`src/rtl/hilo_muldiv_pkg.sv`:
```
// Shared constants, opcodes and FSM encoding for the HI/LO multiply/divide unit.
package hilo_muldiv_pkg;

    localparam int WIDTH = 32;              // operand / HI / LO width (only 32 supported)
    localparam int ITER  = 32;              // shift-add / restoring iterations, equals WIDTH
    localparam int CNT_W = $clog2(ITER);

    localparam logic [2:0] OP_NOP   = 3'd0;
    localparam logic [2:0] OP_MULT  = 3'd1;
    localparam logic [2:0] OP_MULTU = 3'd2;
    localparam logic [2:0] OP_DIV   = 3'd3;
    localparam logic [2:0] OP_DIVU  = 3'd4;
    localparam logic [2:0] OP_MTHI  = 3'd5;
    localparam logic [2:0] OP_MTLO  = 3'd6;

    typedef enum logic [1:0] {
        S_IDLE = 2'd0,
        S_MUL  = 2'd1,
        S_DIV  = 2'd2,
        S_FIX  = 2'd3
    } state_e;

    // Magnitude of a two's-complement value when the operation is signed.
    function automatic logic [WIDTH-1:0] abs_if(input logic [WIDTH-1:0] v, input logic en);
        return (en && v[WIDTH-1]) ? -v : v;
    endfunction

endpackage

```
`src/rtl/hilo_muldiv_if.sv`:
```
// Request/response bundle between the execute stage and the HI/LO unit.
interface hilo_muldiv_if;
    import hilo_muldiv_pkg::*;

    logic             op_valid;
    logic [2:0]       op_code;
    logic [WIDTH-1:0] op_a;
    logic [WIDTH-1:0] op_b;
    logic             flush;
    logic             op_ready;
    logic             busy;
    logic [WIDTH-1:0] hi;
    logic [WIDTH-1:0] lo;

    // Pipeline side issues operations and reads HI/LO.
    modport master (
        output op_valid, op_code, op_a, op_b, flush,
        input  op_ready, busy, hi, lo
    );

    // Unit side.
    modport slave (
        input  op_valid, op_code, op_a, op_b, flush,
        output op_ready, busy, hi, lo
    );
endinterface

```
`src/rtl/hilo_muldiv_iter_dp.sv`:
```
// One-bit-per-cycle datapath: shift-add multiply or restoring divide on a
// combined 64-bit {upper, lower} accumulator. Both operations load {0, a}
// and keep b in a side register, so a single load path serves both.
module muldiv_iter_dp
    import hilo_muldiv_pkg::*;
(
    input  logic               clk,
    input  logic               rst,
    input  logic               i_load,
    input  logic               i_step,
    input  logic               i_div,
    input  logic [WIDTH-1:0]   i_a,
    input  logic [WIDTH-1:0]   i_b,
    output logic [2*WIDTH-1:0] o_acc,
    output logic               o_last
);

    logic [2*WIDTH-1:0] r_acc;
    logic [WIDTH-1:0]   r_b;
    logic [CNT_W-1:0]   r_count;

    logic [WIDTH:0]     w_mul_sum;
    logic [WIDTH:0]     w_div_shift;
    logic [WIDTH:0]     w_div_diff;
    logic [2*WIDTH-1:0] w_acc_next;

    // Next accumulator value for one multiply or divide iteration.
    always_comb begin
        // NOTE: every signal gets a value before any branch so no latch is inferred.
        w_acc_next  = r_acc;
        w_mul_sum   = {1'b0, r_acc[2*WIDTH-1:WIDTH]} + (r_acc[0] ? {1'b0, r_b} : '0);
        w_div_shift = r_acc[2*WIDTH-1:WIDTH-1];
        w_div_diff  = w_div_shift - {1'b0, r_b};
        if (i_div) begin
            // Top bit of the difference set means the trial subtraction borrowed.
            if (w_div_diff[WIDTH])
                w_acc_next = {w_div_shift[WIDTH-1:0], r_acc[WIDTH-2:0], 1'b0};
            else
                w_acc_next = {w_div_diff[WIDTH-1:0], r_acc[WIDTH-2:0], 1'b1};
        end else begin
            w_acc_next = {w_mul_sum, r_acc[WIDTH-1:1]};
        end
    end

    // Accumulator, divisor/multiplicand and iteration counter.
    always_ff @(posedge clk) begin
        // NOTE: sequential state uses non-blocking assignments only.
        if (rst) begin
            r_acc   <= '0;
            r_b     <= '0;
            r_count <= '0;
        end else if (i_load) begin
            r_acc   <= {{WIDTH{1'b0}}, i_a};
            r_b     <= i_b;
            r_count <= '0;
        end else if (i_step) begin
            r_acc   <= w_acc_next;
            r_count <= r_count + CNT_W'(1);
        end
    end

    assign o_acc  = r_acc;
    assign o_last = (r_count == CNT_W'(ITER - 1));

endmodule

```
`src/rtl/hilo_muldiv.sv`:
```
// HI/LO register pair with an iterative MULT/MULTU/DIV/DIVU engine.
// Sequence IDLE -> MUL|DIV (32 edges) -> FIX (1 edge) -> IDLE gives a
// constant 33-cycle busy window. WIDTH/ITER are fixed at 32 in the package.
module hilo_muldiv
    import hilo_muldiv_pkg::*;
(
    input  logic         clk,
    input  logic         rst,
    hilo_muldiv_if.slave bus
);

    state_e r_state, w_state_next;

    logic             r_is_div, r_neg_q, r_neg_r, r_div0;
    logic [WIDTH-1:0] r_a_raw, r_hi, r_lo;

    logic               w_accept, w_start_mul, w_start_div, w_signed;
    logic               w_load, w_step, w_last;
    logic [WIDTH-1:0]   w_abs_a, w_abs_b, w_q_fix, w_r_fix;
    logic [2*WIDTH-1:0] w_acc, w_prod_fix;

    assign w_accept    = bus.op_valid && (r_state == S_IDLE) && !bus.flush;
    assign w_start_mul = w_accept && (bus.op_code == OP_MULT || bus.op_code == OP_MULTU);
    assign w_start_div = w_accept && (bus.op_code == OP_DIV  || bus.op_code == OP_DIVU);
    assign w_signed    = (bus.op_code == OP_MULT) || (bus.op_code == OP_DIV);
    assign w_abs_a     = abs_if(bus.op_a, w_signed);
    assign w_abs_b     = abs_if(bus.op_b, w_signed);

    muldiv_iter_dp u_dp (
        .clk    (clk),
        .rst    (rst),
        .i_load (w_load),
        .i_step (w_step),
        .i_div  (r_state == S_DIV),
        .i_a    (w_abs_a),
        .i_b    (w_abs_b),
        .o_acc  (w_acc),
        .o_last (w_last)
    );

    // State register; reset takes priority over flush.
    always_ff @(posedge clk) begin
        if (rst) r_state <= S_IDLE;
        else     r_state <= w_state_next;
    end

    // Next-state logic; flush returns to IDLE from anywhere.
    always_comb begin
        w_state_next = r_state;
        if (bus.flush) begin
            w_state_next = S_IDLE;
        end else begin
            unique case (r_state)
                S_IDLE:       if (w_start_mul)      w_state_next = S_MUL;
                              else if (w_start_div) w_state_next = S_DIV;
                S_MUL, S_DIV: if (w_last)           w_state_next = S_FIX;
                S_FIX:        w_state_next = S_IDLE;
                default:      w_state_next = S_IDLE;
            endcase
        end
    end

    // Status outputs and datapath strobes decoded from the state.
    always_comb begin
        bus.busy     = (r_state != S_IDLE);
        bus.op_ready = (r_state == S_IDLE);
        w_load       = w_start_mul || w_start_div;
        w_step       = (r_state == S_MUL || r_state == S_DIV) && !bus.flush;
    end

    // Result sign flags and divide-by-zero capture at the accept edge.
    always_ff @(posedge clk) begin
        if (rst) begin
            r_is_div <= 1'b0;
            r_neg_q  <= 1'b0;
            r_neg_r  <= 1'b0;
            r_div0   <= 1'b0;
            r_a_raw  <= '0;
        end else if (w_load) begin
            r_is_div <= w_start_div;
            r_neg_q  <= w_signed && (bus.op_a[WIDTH-1] ^ bus.op_b[WIDTH-1]);
            r_neg_r  <= w_signed && bus.op_a[WIDTH-1];
            r_div0   <= w_start_div && (bus.op_b == '0);
            r_a_raw  <= bus.op_a;
        end
    end

    // Sign correction applied to the unsigned magnitude result in FIX.
    always_comb begin
        w_prod_fix = r_neg_q ? -w_acc : w_acc;
        w_q_fix    = r_neg_q ? -w_acc[WIDTH-1:0] : w_acc[WIDTH-1:0];
        w_r_fix    = r_neg_r ? -w_acc[2*WIDTH-1:WIDTH] : w_acc[2*WIDTH-1:WIDTH];
    end

    // HI/LO update: FIX writes the result, MTHI/MTLO write at accept.
    always_ff @(posedge clk) begin
        if (rst) begin
            r_hi <= '0;
            r_lo <= '0;
        end else if (r_state == S_FIX && !bus.flush) begin
            if (r_is_div && r_div0) begin
                r_hi <= r_a_raw;
                r_lo <= '1;
            end else if (r_is_div) begin
                r_hi <= w_r_fix;
                r_lo <= w_q_fix;
            end else begin
                {r_hi, r_lo} <= w_prod_fix;
            end
        end else if (w_accept && bus.op_code == OP_MTHI) begin
            r_hi <= bus.op_a;
        end else if (w_accept && bus.op_code == OP_MTLO) begin
            r_lo <= bus.op_a;
        end
    end

    assign bus.hi = r_hi;
    assign bus.lo = r_lo;

endmodule

```
`src/flat_wrapper.sv`:
```
// flat-port wrapper written by rule: the top's interface ports become plain ports
module hilo_muldiv_flat import hilo_muldiv_pkg::*;
  (clk, rst, bus_op_valid, bus_op_code, bus_op_a, bus_op_b, bus_flush, bus_op_ready, bus_busy, bus_hi, bus_lo);
  hilo_muldiv_if bus_i ();
  input  logic clk;
  input  logic rst;
  input wire logic [$bits(bus_i.op_valid)-1:0] bus_op_valid;
  input wire logic [$bits(bus_i.op_code)-1:0] bus_op_code;
  input wire logic [$bits(bus_i.op_a)-1:0] bus_op_a;
  input wire logic [$bits(bus_i.op_b)-1:0] bus_op_b;
  input wire logic [$bits(bus_i.flush)-1:0] bus_flush;
  output wire logic [$bits(bus_i.op_ready)-1:0] bus_op_ready;
  output wire logic [$bits(bus_i.busy)-1:0] bus_busy;
  output wire logic [$bits(bus_i.hi)-1:0] bus_hi;
  output wire logic [$bits(bus_i.lo)-1:0] bus_lo;
  assign bus_i.op_valid = bus_op_valid;
  assign bus_i.op_code = bus_op_code;
  assign bus_i.op_a = bus_op_a;
  assign bus_i.op_b = bus_op_b;
  assign bus_i.flush = bus_flush;
  assign bus_op_ready = bus_i.op_ready;
  assign bus_busy = bus_i.busy;
  assign bus_hi = bus_i.hi;
  assign bus_lo = bus_i.lo;
  hilo_muldiv u_core (.clk(clk), .rst(rst), .bus(bus_i));
endmodule
```
`config.mk`:
```
export PLATFORM = asap7
export DESIGN_NAME = hilo_muldiv_flat
export DESIGN_NICKNAME = d
export VERILOG_FILES = /design/src/rtl/hilo_muldiv_pkg.sv /design/src/rtl/hilo_muldiv_if.sv /design/src/rtl/hilo_muldiv_iter_dp.sv /design/src/rtl/hilo_muldiv.sv /design/src/flat_wrapper.sv
export SDC_FILE = /design/constraint.sdc
export NUM_CORES = 1
export LEC_CHECK = 0
export ABC_CLOCK_PERIOD_IN_PS = 2690
export BUFFER_PORTS_ARGS = -buffer_cell BUFx4_ASAP7_75t_R
export CAP_MARGIN = 0
export CORE_ASPECT_RATIO = 1.1
export CORE_UTILIZATION = 65
export CORNER = WC
export DETAILED_ROUTE_END_ITERATION = 12
export PLACE_DENSITY = 0.93
export REMOVE_ABC_BUFFERS = 1
export SETUP_SLACK_MARGIN = 5.0
export SYNTH_ARGS = -nofsm -noshare
export SYNTH_HDL_FRONTEND = slang
export SYNTH_SLANG_ARGS = --single-unit
export TNS_END_PERCENT = 5
```
`constraint.sdc`:
```
# times in ps, capacitances in fF
create_clock -name clk -period 2690 [get_ports clk]
set_input_delay 134.5 -clock clk [delete_from_list [all_inputs] [get_ports clk]]
set_output_delay 134.5 -clock clk [all_outputs]
set_load 1 [all_outputs]
```
==> qor.txt, run 1 <==
=================================================================================================================
Worst IR drop on VDD ...............................................................................     0.443 mV
Share of flip-flops with an asynchronous set or reset ..............................................            0
Achievable Freq ....................................................................................     1.02 GHz
Data required, critical path .......................................................................      2784 ps
Fin Hold WS ........................................................................................      66.2 ps
Final setup violation count ........................................................................            0
Total of cells resized after clock tree synthesis ..................................................            0
Pre-CTS worst setup slack ..........................................................................      1741 ps
Clock root buffer master ........................................................................... BUFx8_ASAP7_75t_R
Nature of the critical path endpoint ...............................................................         flop
Post-layout total power ............................................................................       217 uW
Core outline area ..................................................................................    437 sq um
Number of buffers inserted during clock tree synthesis .............................................           14
Max_cap viols ......................................................................................            0
Worst slew margin ..................................................................................       0.0401
TritonCTS clock tree ...............................................................................        built
Highest-count cells in the layout ignoring fill and taps ........................................... AO21x1_ASAP7_75t_R, XNOR2x2_ASAP7_75t_R, DFFHQNx1_ASAP7_75t_R, INVx1_ASAP7_75t_R, AND2x2_ASAP7_75t_R
Critical path's slowest cell ....................................................................... DFFHQNx1_ASAP7_75t_R
Setup repair after global routing missed its margin ................................................        false
Time the worst path needs with I/O delays and setup ................................................       984 ps
WL M4 .............................................................................................. 1030 microns
Worst skew pair latency ............................................................................       122 ps
DRT iter0 DRCs .....................................................................................          851
Antenna diode count ................................................................................            0
Worst reg-to-reg path cell count ...................................................................           12
Commonest non-fill, non-tap cell in the layout ..................................................... AO21x1_ASAP7_75t_R
Synthesized-area fraction occupied by ao, oa, aoi and oai cells ....................................        0.304
Mean number of vias per cell .......................................................................         9.04
Switching portion of total power ...................................................................        0.303
Outcome ............................................................................................ finished, final reports clean
Pin count of the biggest net entering global routing ...............................................           73
Chip height ........................................................................................ 24.0 microns
Cells after synthesis ..............................................................................        2,467
Number of storage elements in the synthesis netlist ................................................          203
Number of standard cells in the layout, taps in and fillers out ....................................        2,553
XOR/XNOR share of the synthesized area .............................................................        0.150
Count of input and output buffers ..................................................................          136
Areal power density over the cells .................................................................  736 mW/mm^2
CP max stage delay .................................................................................       191 ps
Sequential-to-total area share from yosys stat .....................................................        0.206
Fill cells .........................................................................................        2,076
Tightest Hold Check Type ...........................................................................       in2reg
Hold-fix buffers at CTS ............................................................................            0
Actual slew at the worst max-slew pin ..............................................................       307 ps
M3 wirelength from detailed routing ................................................................ 3550 microns
Fraction of final layout cells with drive strength greater than 1 ..................................        0.396
Estimated wirelength of the detail-placed design ................................................... 5080 microns
Post-DR wirelength/cell ............................................................................ 2.73 microns
Internal power component ...........................................................................       147 uW
CP max FO ..........................................................................................           19
Number of global-route vias before repair ..........................................................       20,200
Post-Synthesis Mean Instance Area ..................................................................  0.116 sq um
CP arrival .........................................................................................      1079 ps
Area of the mapped netlist .........................................................................    287 sq um
M2 wire length ..................................................................................... 2110 microns
Worst path setup slack after routing ...............................................................      1706 ps
GRT overflow .......................................................................................            0
Wire length of the first global-routing pass ....................................................... 10,600 microns
Top_reg_cell synth ................................................................................. DFFHQNx1_ASAP7_75t_R
Number of warning messages in the yosys log ........................................................            1
Die Outline Area ...................................................................................    530 sq um
Final Wtd Congestion ...............................................................................        0.661
Clock transition at the registers of the reported paths ............................................        26 ps
Leakage component of the power .....................................................................      4360 nW
Max layer used .....................................................................................           M5
DRC errors left ....................................................................................            0
Cell depth of the worst hold path ..................................................................            3
Iteration count of the initial detailed-routing pass ...............................................            5
Routed via count ...................................................................................       23,100
Die Wd ............................................................................................. 22.0 microns
Final wirelength ................................................................................... 6970 microns
Portion of the clock cycle consumed by the worst path in the final layout ..........................        0.366
Initial core utilization ...........................................................................        0.657
Arithmetic-cell share of the synthesized area counting full adders, half adders and majority gates .       0.0174
Proportion of power drawn by flip-flops and latches ................................................        0.377
Count of cell types in the netlist .................................................................           39
Number of routed nets with antenna violations ......................................................            0
Final setup skew ...................................................................................      12.4 ps
Main combinational cell family by area after synthesis ............................................. compound AO/OA/AOI/OAI gates
Number of clock sinks seen by CTS ..................................................................          203
Layout-stage area growth over the synthesis result .................................................        2.72%
Boundary Pins ......................................................................................          137
Accumulated negative setup slack ...................................................................         0 ps
Fin nets ...........................................................................................        2,456
Kind of critical path ..............................................................................      reg2reg
Clock network fraction of total power ..............................................................        0.284
Global router's overall resource usage .............................................................        0.151
Fraction of the mapped netlist area in simple logic gates ..........................................        0.225
Maximum count of clock buffers along a single path .................................................            3
Standard-cell row count ............................................................................           81
Count of H-tree levels built during CTS ............................................................            1
Series of cell instances along the critical path ................................................... INVx1 > AO22x1 > AND3x1 > OA211x2 > AOI211x1 > OR2x2 > NAND3x1 > BUFx2 > NAND2x1 > AND3x1 > OR4x1 > OA211x2
Net switching power of the design ..................................................................      65.8 uW
Max Slew Vio Count .................................................................................            0
Critical Path Start Type ...........................................................................         flop
Number of placed instances, taps included ..........................................................        2,529
Final count of hold timing violations ..............................................................            0
Logic pwr share ....................................................................................        0.339
Total setup buffers inserted after CTS .............................................................            0
=================================================================================================================
flip-flops by register name (all words and copies together), names as in the netlist:
name                 cells
u_core.u_dp.r_count      5
u_core.u_dp.r_b         32
u_core.r_a_raw          32
u_core.bus.hi           32
u_core.r_neg_r           1
u_core.r_state           2
u_core.bus.lo           32
u_core.r_div0            1
u_core.r_neg_q           1
u_core.r_is_div          1
u_core.u_dp.o_acc       64
power by group through the flow:
stage | sequential, mW | combinational (mW) | clock [mW]
after floorplan | 0.0832 | 0.0597 | 0
after global placement | 0.0838 | 0.0714 | 0
after detailed placement | 0.0839 | 0.0723 | 0
after CTS | 0.0817 | 0.0726 | 0.0612
after global routing | 0.0820 | 0.0756 | 0.0635
final | 0.0818 | 0.0736 | 0.0616
kinds of logic (layout without fill, tap and decap cells):
family | count (synthesis) | count (layout)
compound gates | 785 | 785
simple gates | 715 | 715
buf+inv | 458 | 382
xor+xnor | 269 | 269
flops | 203 | 203
fa+ha+maj | 37 | 37
path summary, 6_finish.rpt:
kind,endpoint,slack (ps),from
worst min-delay path,u_core.u_dp.r_b[23]$_SDFFE_PP0P_,66,bus_op_b[23]
worst max register to register,u_core.u_dp.o_acc[62]$_SDFFE_PP0P_,1706,u_core.u_dp.o_acc[40]$_SDFFE_PP0P_
worst min register to register,u_core.r_a_raw[16]$_SDFFE_PP0P_,85,u_core.r_a_raw[16]$_SDFFE_PP0P_
worst max-delay path,u_core.u_dp.o_acc[62]$_SDFFE_PP0P_,1706,u_core.u_dp.o_acc[40]$_SDFFE_PP0P_
cells in the mapped netlist (30+ instances only):
library cell,number,area [sq um]
AO221x1_ASAP7_75t_R,82,12.0
NOR2x1_ASAP7_75t_R,131,11.5
OA21x2_ASAP7_75t_R,105,10.7
BUFx2_ASAP7_75t_R,264,19.2
DFFHQNx1_ASAP7_75t_R,203,59.2
AND3x1_ASAP7_75t_R,114,9.97
XOR2x2_ASAP7_75t_R,36,5.77
OA211x2_ASAP7_75t_R,128,14.9
XNOR2x2_ASAP7_75t_R,232,37.2
AND2x2_ASAP7_75t_R,137,12.0
AND4x1_ASAP7_75t_R,42,4.29
OAI21x1_ASAP7_75t_R,30,3.50
OR3x1_ASAP7_75t_R,54,4.72
OR2x2_ASAP7_75t_R,62,5.42
NAND2x1_ASAP7_75t_R,129,11.3
INVx1_ASAP7_75t_R,188,8.22
AO32x1_ASAP7_75t_R,32,3.73
MAJx2_ASAP7_75t_R,35,4.59
AO21x1_ASAP7_75t_R,288,25.2
AOI21x1_ASAP7_75t_R,59,6.88
stage by stage:
step           utilization  area [sq um]
5_1_grt              0.675           295
4_1_cts              0.675           295
3_5_place_dp         0.661           289
2_1_floorplan            -           268
3_3_place_gp         0.661           289
6_report             0.675           295
final cells by class:
class	instances	area (sq um)	share of cell area
Timing Repair Buffer	167	16.5	0.0558
Inverter	191	8.43	0.0286
Sequential cell	203	59.2	0.201
Multi-Input combinational cell	1806	200	0.678
Clock buffer	20	5.37	0.0182
Clock inverter	4	0.656	0.00222
Tap cell	162	4.72	0.0160
layer usage:
| layer | global-route usage | vias up |
|---|---|---|
| M7 | 0 | - |
| M6 | 0 | 0 |
| M5 | 0.0350 | 0 |
| M4 | 0.0295 | 295 |
| M3 | 0.330 | 2258 |
| M2 | 0.335 | 12100 |
| M1 | - | 8389 |
critical path, delay by kind of cell (launching register included):
family	cells	cell delay (ps)
AO/OA/AOI/OAI	4	232
buffers and inverters	2	173
flip-flops	1	191
AND/OR/NAND/NOR	6	350
No activity file was read; power rests on OpenSTA's default activity.
==> inputs of run 2 (changes only) <==
ABC_CLOCK_PERIOD_IN_PS = 1030   (was 2690)
CORE_UTILIZATION = 63   (was 65)
PLACE_DENSITY = 0.91   (was 0.93)
clock period = 1030 ps   (was 2690 ps; I/O delays follow)
==> run 2 against run 1 <==
Against the previous run:
- sequential share of layout area down 0.24 points
- via count up 0.31%
- flip-flop and latch count unchanged
- core utilization down 1.1 points
- clock-buffer cell count up 1
- critical path type unchanged
- highest routed layer is now M7
==> qor.txt, run 2 (synthesized netlist as in run 1, its figures left out) <==
========================================================================================
Boundary Pins .............................................................          137   unchanged
GRT overflow ..............................................................            0   unchanged
Worst skew pair latency ...................................................       120 ps   was 122 ps
Max_cap viols .............................................................            0   unchanged
Final wirelength .......................................................... 7070 microns   was 6970 microns
Max FFs per register ......................................................           64   unchanged
Leakage component of the power ............................................      4420 nW   was 4360 nW
CP max FO .................................................................           19   unchanged
Outcome ................................................................... finished, final reports clean   unchanged
Routed via count ..........................................................       23,200   was 23,100
Nature of the critical path endpoint ......................................         flop   unchanged
CP arrival ................................................................       938 ps   was 1079 ps
Critical Path Sink ........................................................ u_core.u_dp.o_acc[59]$_SDFFE_PP0P_   was u_core.u_dp.o_acc[62]$_SDFFE_PP0P_
Count of input and output buffers .........................................          136   unchanged
Worst reg-to-reg path cell count ..........................................           12   unchanged
CP Launch Point ........................................................... u_core.u_dp.o_acc[43]$_SDFFE_PP0P_   was u_core.u_dp.o_acc[40]$_SDFFE_PP0P_
Clock root buffer master .................................................. BUFx8_ASAP7_75t_R   unchanged
Final count of hold timing violations .....................................            0   unchanged
Worst path setup slack after routing ......................................       179 ps   was 1706 ps
Core outline area .........................................................    450 sq um   was 437 sq um
Fill cells ................................................................        2,122   was 2,076
Time the worst path needs with I/O delays and setup .......................       851 ps   was 984 ps
Count of H-tree levels built during CTS ...................................            1   unchanged
Max Slew Vio Count ........................................................            0   unchanged
Hold Crit Start ...........................................................  bus_op_a[3]   was bus_op_b[23]
Pre-CTS worst setup slack .................................................       192 ps   was 1741 ps
Kind of critical path .....................................................      reg2reg   unchanged
Final Core Density ........................................................        0.664   was 0.675
Layout-stage area growth over the synthesis result ........................        3.98%   was 2.72%
Data required, critical path ..............................................      1117 ps   was 2784 ps
Estimated wirelength of the detail-placed design .......................... 5230 microns   was 5080 microns
Number of placed instances, taps included .................................        2,539   was 2,529
Final setup violation count ...............................................            0   unchanged
Total setup buffers inserted after CTS ....................................            0   unchanged
DRT iter0 DRCs ............................................................          735   was 851
Chip height ............................................................... 24.4 microns   was 24.0 microns
Hold-fix buffers at CTS ...................................................           36   was 0
DRC errors left ...........................................................            0   unchanged
Actual slew at the worst max-slew pin .....................................       269 ps   was 307 ps
Global router's overall resource usage ....................................        0.150   was 0.151
Number of routed nets with antenna violations .............................            0   unchanged
Fraction of final layout cells with drive strength greater than 1 .........        0.407   was 0.396
Iteration count of the initial detailed-routing pass ......................            5   unchanged
Total of cells resized after clock tree synthesis .........................            0   unchanged
Antenna diode count .......................................................            0   unchanged
Final Wtd Congestion ......................................................        0.675   was 0.661
Initial core utilization ..................................................        0.639   was 0.657
Post-layout total power ...................................................       564 uW   was 217 uW
Post-DR wirelength/cell ................................................... 2.72 microns   was 2.73 microns
Maximum count of clock buffers along a single path ........................            3   unchanged
Setup repair after global routing missed its margin .......................        false   unchanged
Reg-to-reg critical path endpoint ......................................... u_core.u_dp.o_acc[59]$_SDFFE_PP0P_   was u_core.u_dp.o_acc[62]$_SDFFE_PP0P_
Number of clock sinks seen by CTS .........................................          203   unchanged
FF+latch area .............................................................   59.2 sq um   unchanged
FF-to-FF Start ............................................................ u_core.u_dp.o_acc[43]$_SDFFE_PP0P_   was u_core.u_dp.o_acc[40]$_SDFFE_PP0P_
Achievable Freq ...........................................................     1.17 GHz   was 1.02 GHz
Wire length of the first global-routing pass .............................. 10,800 microns   was 10,600 microns
Setup slack on the worst flop-to-flop path ................................       179 ps   was 1706 ps
Fin nets ..................................................................        2,500   was 2,456
Number of global-route vias before repair .................................       20,700   was 20,200
Standard-cell row count ...................................................           82   was 81
Worst IR drop on VDD ......................................................      1.59 mV   was 0.443 mV
Pin count of the biggest net entering global routing ......................           74   was 73
Number of buffers inserted during clock tree synthesis ....................           14   unchanged
Areal power density over the cells ........................................ 1890 mW/mm^2   was 736 mW/mm^2
Die Wd .................................................................... 22.4 microns   was 22.0 microns
Clock transition at the registers of the reported paths ...................        23 ps   was 26 ps
Number of standard cells in the layout, taps in and fillers out ...........        2,599   was 2,553
Tightest Hold Check Type ..................................................       in2reg   unchanged
Final setup skew ..........................................................      10.7 ps   was 12.4 ps
Commonest non-fill, non-tap cell in the layout ............................ AO21x1_ASAP7_75t_R   unchanged
Accumulated negative setup slack ..........................................         0 ps   unchanged
Mean number of vias per cell ..............................................         8.91   was 9.04
Highest-count cells in the layout ignoring fill and taps .................. AO21x1_ASAP7_75t_R, XNOR2x2_ASAP7_75t_R, DFFHQNx1_ASAP7_75t_R, INVx1_ASAP7_75t_R, AND2x2_ASAP7_75t_R   unchanged
Critical Path Start Type ..................................................         flop   unchanged
TritonCTS clock tree ......................................................        built   unchanged
Worst slew margin .........................................................        0.158   was 0.0401
Portion of the clock cycle consumed by the worst path in the final layout .        0.826   was 0.366
Die Outline Area ..........................................................    545 sq um   was 530 sq um
Area of the multi-input gates .............................................    200 sq um   unchanged
========================================================================================
run 2: changes by cell type in the layout (fill, tap and decap cells not counted):
| cell | change |
|---|---|
| BUFx4f_ASAP7_75t_R | -1 |
| BUFx3_ASAP7_75t_R | +3 |
| CKINVDCx6p67_ASAP7_75t_R | +1 |
| INVx3_ASAP7_75t_R | -1 |
| BUFx5_ASAP7_75t_R | -1 |
| BUFx6f_ASAP7_75t_R | +1 |
| BUFx2_ASAP7_75t_R | +42 |
| BUFx24_ASAP7_75t_R | +1 |
| CKINVDCx12_ASAP7_75t_R | -1 |
run 2: layout make-up:
type | instances | share of cell area
timing repair buffer | 211 | 0.0661
clock buffer | 21 | 0.0193
clock inverter | 3 | 0.00186
sequential | 203 | 0.198
multi-input combinational | 1806 | 0.670
inverter | 191 | 0.0282
tap | 164 | 0.0160
run 2: how the worst min path moves through the flow:
stage / to / slack [ps] / cells after the start
finish: u_core.r_a_raw[3]$_SDFFE_PP0P_ / 4 / 2
global route: u_core.r_a_raw[3]$_SDFFE_PP0P_ / 2 / 2
CTS: u_core.r_a_raw[3]$_SDFFE_PP0P_ / 4 / 2
detailed placement: u_core.r_a_raw[16]$_SDFFE_PP0P_ / 87 / 1
global placement: u_core.r_a_raw[16]$_SDFFE_PP0P_ / 86 / 1
floorplan: u_core.bus.hi[8]$_SDFFE_PP0P_ / 43 / 1
run 2: power by group:
| group | switching, mW | internal [mW] | total (mW) |
|---|---|---|---|
| clock network | 0.0711 | 0.0936 | 0.165 |
| registers | 0.0148 | 0.197 | 0.212 |
| logic | 0.0823 | 0.101 | 0.187 |
| total | 0.168 | 0.391 | 0.564 |
run 2: layer usage:
layer | vias up | part of all wire | GRT usage | routed length (microns)
M6 | 4 | 0.0014 | 0 | 10
M1 | 8476 | - | - | -
M7 | - | 0.0025 | 0.00353 | 18
M2 | 12200 | 0.30 | 0.326 | 2140
M3 | 2180 | 0.52 | 0.338 | 3670
M4 | 244 | 0.14 | 0.0277 | 1010
M5 | 10 | 0.031 | 0.0282 | 219
run 2: metrics by stage:
| step | instance area [sq um] | hold slack (ps) |
|---|---|---|
| 2_1_floorplan | 268 | 42.8 |
| 3_3_place_gp | 290 | 85.6 |
| 3_5_place_dp | 290 | 87.3 |
| 4_1_cts | 299 | 3.66 |
| 5_1_grt | 299 | 2.02 |
| 6_report | 299 | 4.16 |
run 2: worst max-delay path, stage by stage (launching register included):
cell and delay (ps):
DFFHQNx1_ASAP7_75t_R 142, INVx1_ASAP7_75t_R 87, OA211x2_ASAP7_75t_R 86, OA31x2_ASAP7_75t_R 40, MAJx2_ASAP7_75t_R 43, AOI211x1_ASAP7_75t_R 60
OR3x1_ASAP7_75t_R 52, OA21x2_ASAP7_75t_R 81, NAND2x1_ASAP7_75t_R 24, BUFx2_ASAP7_75t_R 67, OR3x1_ASAP7_75t_R 56, OA211x2_ASAP7_75t_R 55
AOI221x1_ASAP7_75t_R 23
==> inputs of run 3 (changes only) <==
ABC_CLOCK_PERIOD_IN_PS = 810   (was 1030)
clock period = 810 ps   (was 1030 ps; I/O delays follow)
==> run 3 against run 2 <==
Against the previous run:
- cell count increased by 3.2%
- clock-buffer cell count increased by 1
- via count increased by 1.4%
- largest power group unchanged
- final area increased by 2.1%
- register-to-register slack got worse by 170 ps
- hold slack got worse by 4.0 ps
- non-clock buffer count increased by 83
==> qor.txt, run 3 (synthesized netlist as in run 1, its figures left out) <==
========================================================================================
Outcome ................................................................... finished, final reports clean   unchanged
Max Slew Vio Count ........................................................            0   unchanged
Worst slew margin .........................................................       0.0557   was 0.158
Net switching power of the design .........................................       218 uW   was 168 uW
CP max FO .................................................................           18   was 19
Mean number of vias per cell ..............................................         8.76   was 8.91
Fin Hold WS ...............................................................     0.199 ps   was 4.16 ps
Max_cap viols .............................................................            0   unchanged
DRC errors left ...........................................................            0   unchanged
Final Wtd Congestion ......................................................        0.661   was 0.675
Post-DR wirelength/cell ................................................... 2.66 microns   was 2.72 microns
Achievable Freq ...........................................................     1.26 GHz   was 1.17 GHz
Nature of the critical path endpoint ......................................         flop   unchanged
Number of standard cells in the layout, taps in and fillers out ...........        2,682   was 2,599
Actual slew at the worst max-slew pin .....................................       302 ps   was 269 ps
Count of H-tree levels built during CTS ...................................            1   unchanged
GRT overflow ..............................................................            0   unchanged
Fill cells ................................................................        2,135   was 2,122
Pin count of the biggest net entering global routing ......................           71   was 74
Worst skew pair latency ...................................................       120 ps   about the same
Iteration count of the initial detailed-routing pass ......................            4   was 5
Critical path's slowest cell .............................................. DFFHQNx1_ASAP7_75t_R   unchanged
Highest-count cells in the layout ignoring fill and taps .................. AO21x1_ASAP7_75t_R, XNOR2x2_ASAP7_75t_R, DFFHQNx1_ASAP7_75t_R, INVx1_ASAP7_75t_R, BUFx2_ASAP7_75t_R   was AO21x1_ASAP7_75t_R, XNOR2x2_ASAP7_75t_R, DFFHQNx1_ASAP7_75t_R, INVx1_ASAP7_75t_R, AND2x2_ASAP7_75t_R
Die Outline Area ..........................................................    545 sq um   unchanged
DRT iter0 DRCs ............................................................          769   was 735
Worst IR drop on VDD ......................................................      1.82 mV   was 1.59 mV
Fraction of final layout cells with drive strength greater than 1 .........        0.427   was 0.407
Kind of critical path .....................................................      reg2reg   unchanged
Global router's overall resource usage ....................................        0.152   was 0.150
TritonCTS clock tree ......................................................        built   unchanged
Core outline area .........................................................    450 sq um   unchanged
Clock transition at the registers of the reported paths ...................        25 ps   was 23 ps
Leakage component of the power ............................................      4550 nW   was 4420 nW
Series of cell instances along the critical path .......................... INVx1 > AND2x2 > FAx1 > MAJx2 > OA211x2 > OA21x2 > AOI211x1 > OR2x2 > NAND3x1 > BUFx3 > AND2x2 > AO32x1 > OR4x1 > OA211x2   was INVx1 > OA211x2 > OA31x2 > MAJx2 > AOI211x1 > OR3x1 > OA21x2 > NAND2x1 > BUFx2 > OR3x1 > OA211x2 > AOI221x1
Max FFs per register ......................................................           64   unchanged
Critical Path Start Type ..................................................         flop   unchanged
Clock root buffer master .................................................. BUFx8_ASAP7_75t_R   unchanged
Tightest Hold Check Type ..................................................       in2reg   unchanged
Logic pwr share ...........................................................        0.344   was 0.331
CP max stage delay ........................................................        94 ps   was 142 ps
Layout-stage area growth over the synthesis result ........................        6.11%   was 3.98%
Data required, critical path ..............................................       919 ps   was 1117 ps
Switching portion of total power ..........................................        0.303   was 0.298
Wire length of the first global-routing pass .............................. 10,900 microns   was 10,800 microns
Final count of hold timing violations .....................................            0   unchanged
Fin nets ..................................................................        2,583   was 2,500
Number of global-route vias before repair .................................       21,200   was 20,700
Setup repair after global routing missed its margin .......................         true   was false
Clock network fraction of total power .....................................        0.287   was 0.292
Routed via count ..........................................................       23,500   was 23,200
Pre-CTS worst setup slack .................................................      38.6 ps   was 192 ps
Die Wd .................................................................... 22.4 microns   unchanged
Number of clock sinks seen by CTS .........................................          203   unchanged
Number of placed instances, taps included .................................        2,605   was 2,539
Internal power component ..................................................       498 uW   was 391 uW
Number of routed nets with antenna violations .............................            0   unchanged
Portion of the clock cycle consumed by the worst path in the final layout .        0.983   was 0.826
Commonest non-fill, non-tap cell in the layout ............................ AO21x1_ASAP7_75t_R   unchanged
Chip height ............................................................... 24.4 microns   unchanged
CP arrival ................................................................       905 ps   was 938 ps
Final setup skew ..........................................................      10.2 ps   was 10.7 ps
Time the worst path needs with I/O delays and setup .......................       796 ps   was 851 ps
Count of input and output buffers .........................................          136   unchanged
Final wirelength .......................................................... 7140 microns   was 7070 microns
Maximum count of clock buffers along a single path ........................            3   unchanged
Standard-cell row count ...................................................           82   unchanged
Worst path setup slack after routing ......................................      13.7 ps   was 179 ps
Initial core utilization ..................................................        0.639   unchanged
Final setup violation count ...............................................            0   unchanged
Number of buffers inserted during clock tree synthesis ....................           14   unchanged
Areal power density over the cells ........................................ 2360 mW/mm^2   was 1890 mW/mm^2
Antenna diode count .......................................................            0   unchanged
Proportion of power drawn by flip-flops and latches .......................        0.370   was 0.376
Boundary Pins .............................................................          137   unchanged
Estimated wirelength of the detail-placed design .......................... 5350 microns   was 5230 microns
========================================================================================
run 3: path summary, 6_finish.rpt:
kind / start / end / slack, ps / cells after the start
max reg2reg: u_core.u_dp.r_b[0]$_SDFFE_PP0P_ / u_core.u_dp.o_acc[58]$_SDFFE_PP0P_ / 14 / 14
min reg2reg: u_core.r_a_raw[16]$_SDFFE_PP0P_ / u_core.r_a_raw[16]$_SDFFE_PP0P_ / 89 / 1
max: u_core.u_dp.r_b[0]$_SDFFE_PP0P_ / u_core.u_dp.o_acc[58]$_SDFFE_PP0P_ / 14 / 14
min: bus_op_b[24] / u_core.u_dp.r_b[24]$_SDFFE_PP0P_ / 0.2 / 4
run 3: final cells by class:
class	instances	area (sq um)	share of cell area
inverters	191	8.43	0.0277
well taps	164	4.78	0.0157
multi-input cells	1806	200	0.657
flip-flops and latches	203	59.2	0.194
clock buffers	22	5.66	0.0186
repair buffers	294	26.0	0.0853
clock inverters	2	0.525	0.00172
run 3: critical path, delay by kind of cell (launching register included):
family,cells,cell delay [ps]
flops,1,94
simple gates,5,232
buf+inv,2,94
compound gates,5,262
fa+ha+maj,2,99
run 3: repair_timing:
item	in CTS	in global routing
hold endpoints to repair	71	0
setup buffers	0	0
setup endpoints to repair	0	3
gates resized for setup	0	1
hold buffers	53	0
run 3: power groups by stage:
stage               combinational, mW  clock (mW)  sequential (mW)
detailed placement              0.240           0            0.274
global placement                0.236           0            0.273
floorplan                       0.191           0            0.275
finish                          0.248       0.206            0.266
CTS                             0.244       0.205            0.266
global route                    0.255       0.212            0.267
run 3: metal layers:
metal | track usage | routed length [microns] | vias up
M7 | 0.00114 | 2 | -
M2 | 0.331 | 2180 | 12400
M4 | 0.0245 | 996 | 238
M1 | - | - | 8643
M6 | 0 | 0 | 2
M5 | 0.0345 | 258 | 2
M3 | 0.340 | 3700 | 2170
run 3: metrics by stage:
stage / total power, mW / utilization / cell area [sq um] / setup TNS, ps
after detailed placement: 0.513 / 0.656 / 295 / 0
after global placement: 0.510 / 0.656 / 295 / 0
after global routing: 0.734 / 0.678 / 305 / 0
after CTS: 0.716 / 0.678 / 305 / 0
after floorplan: 0.466 / - / 268 / -33729
final: 0.721 / 0.678 / 305 / 0
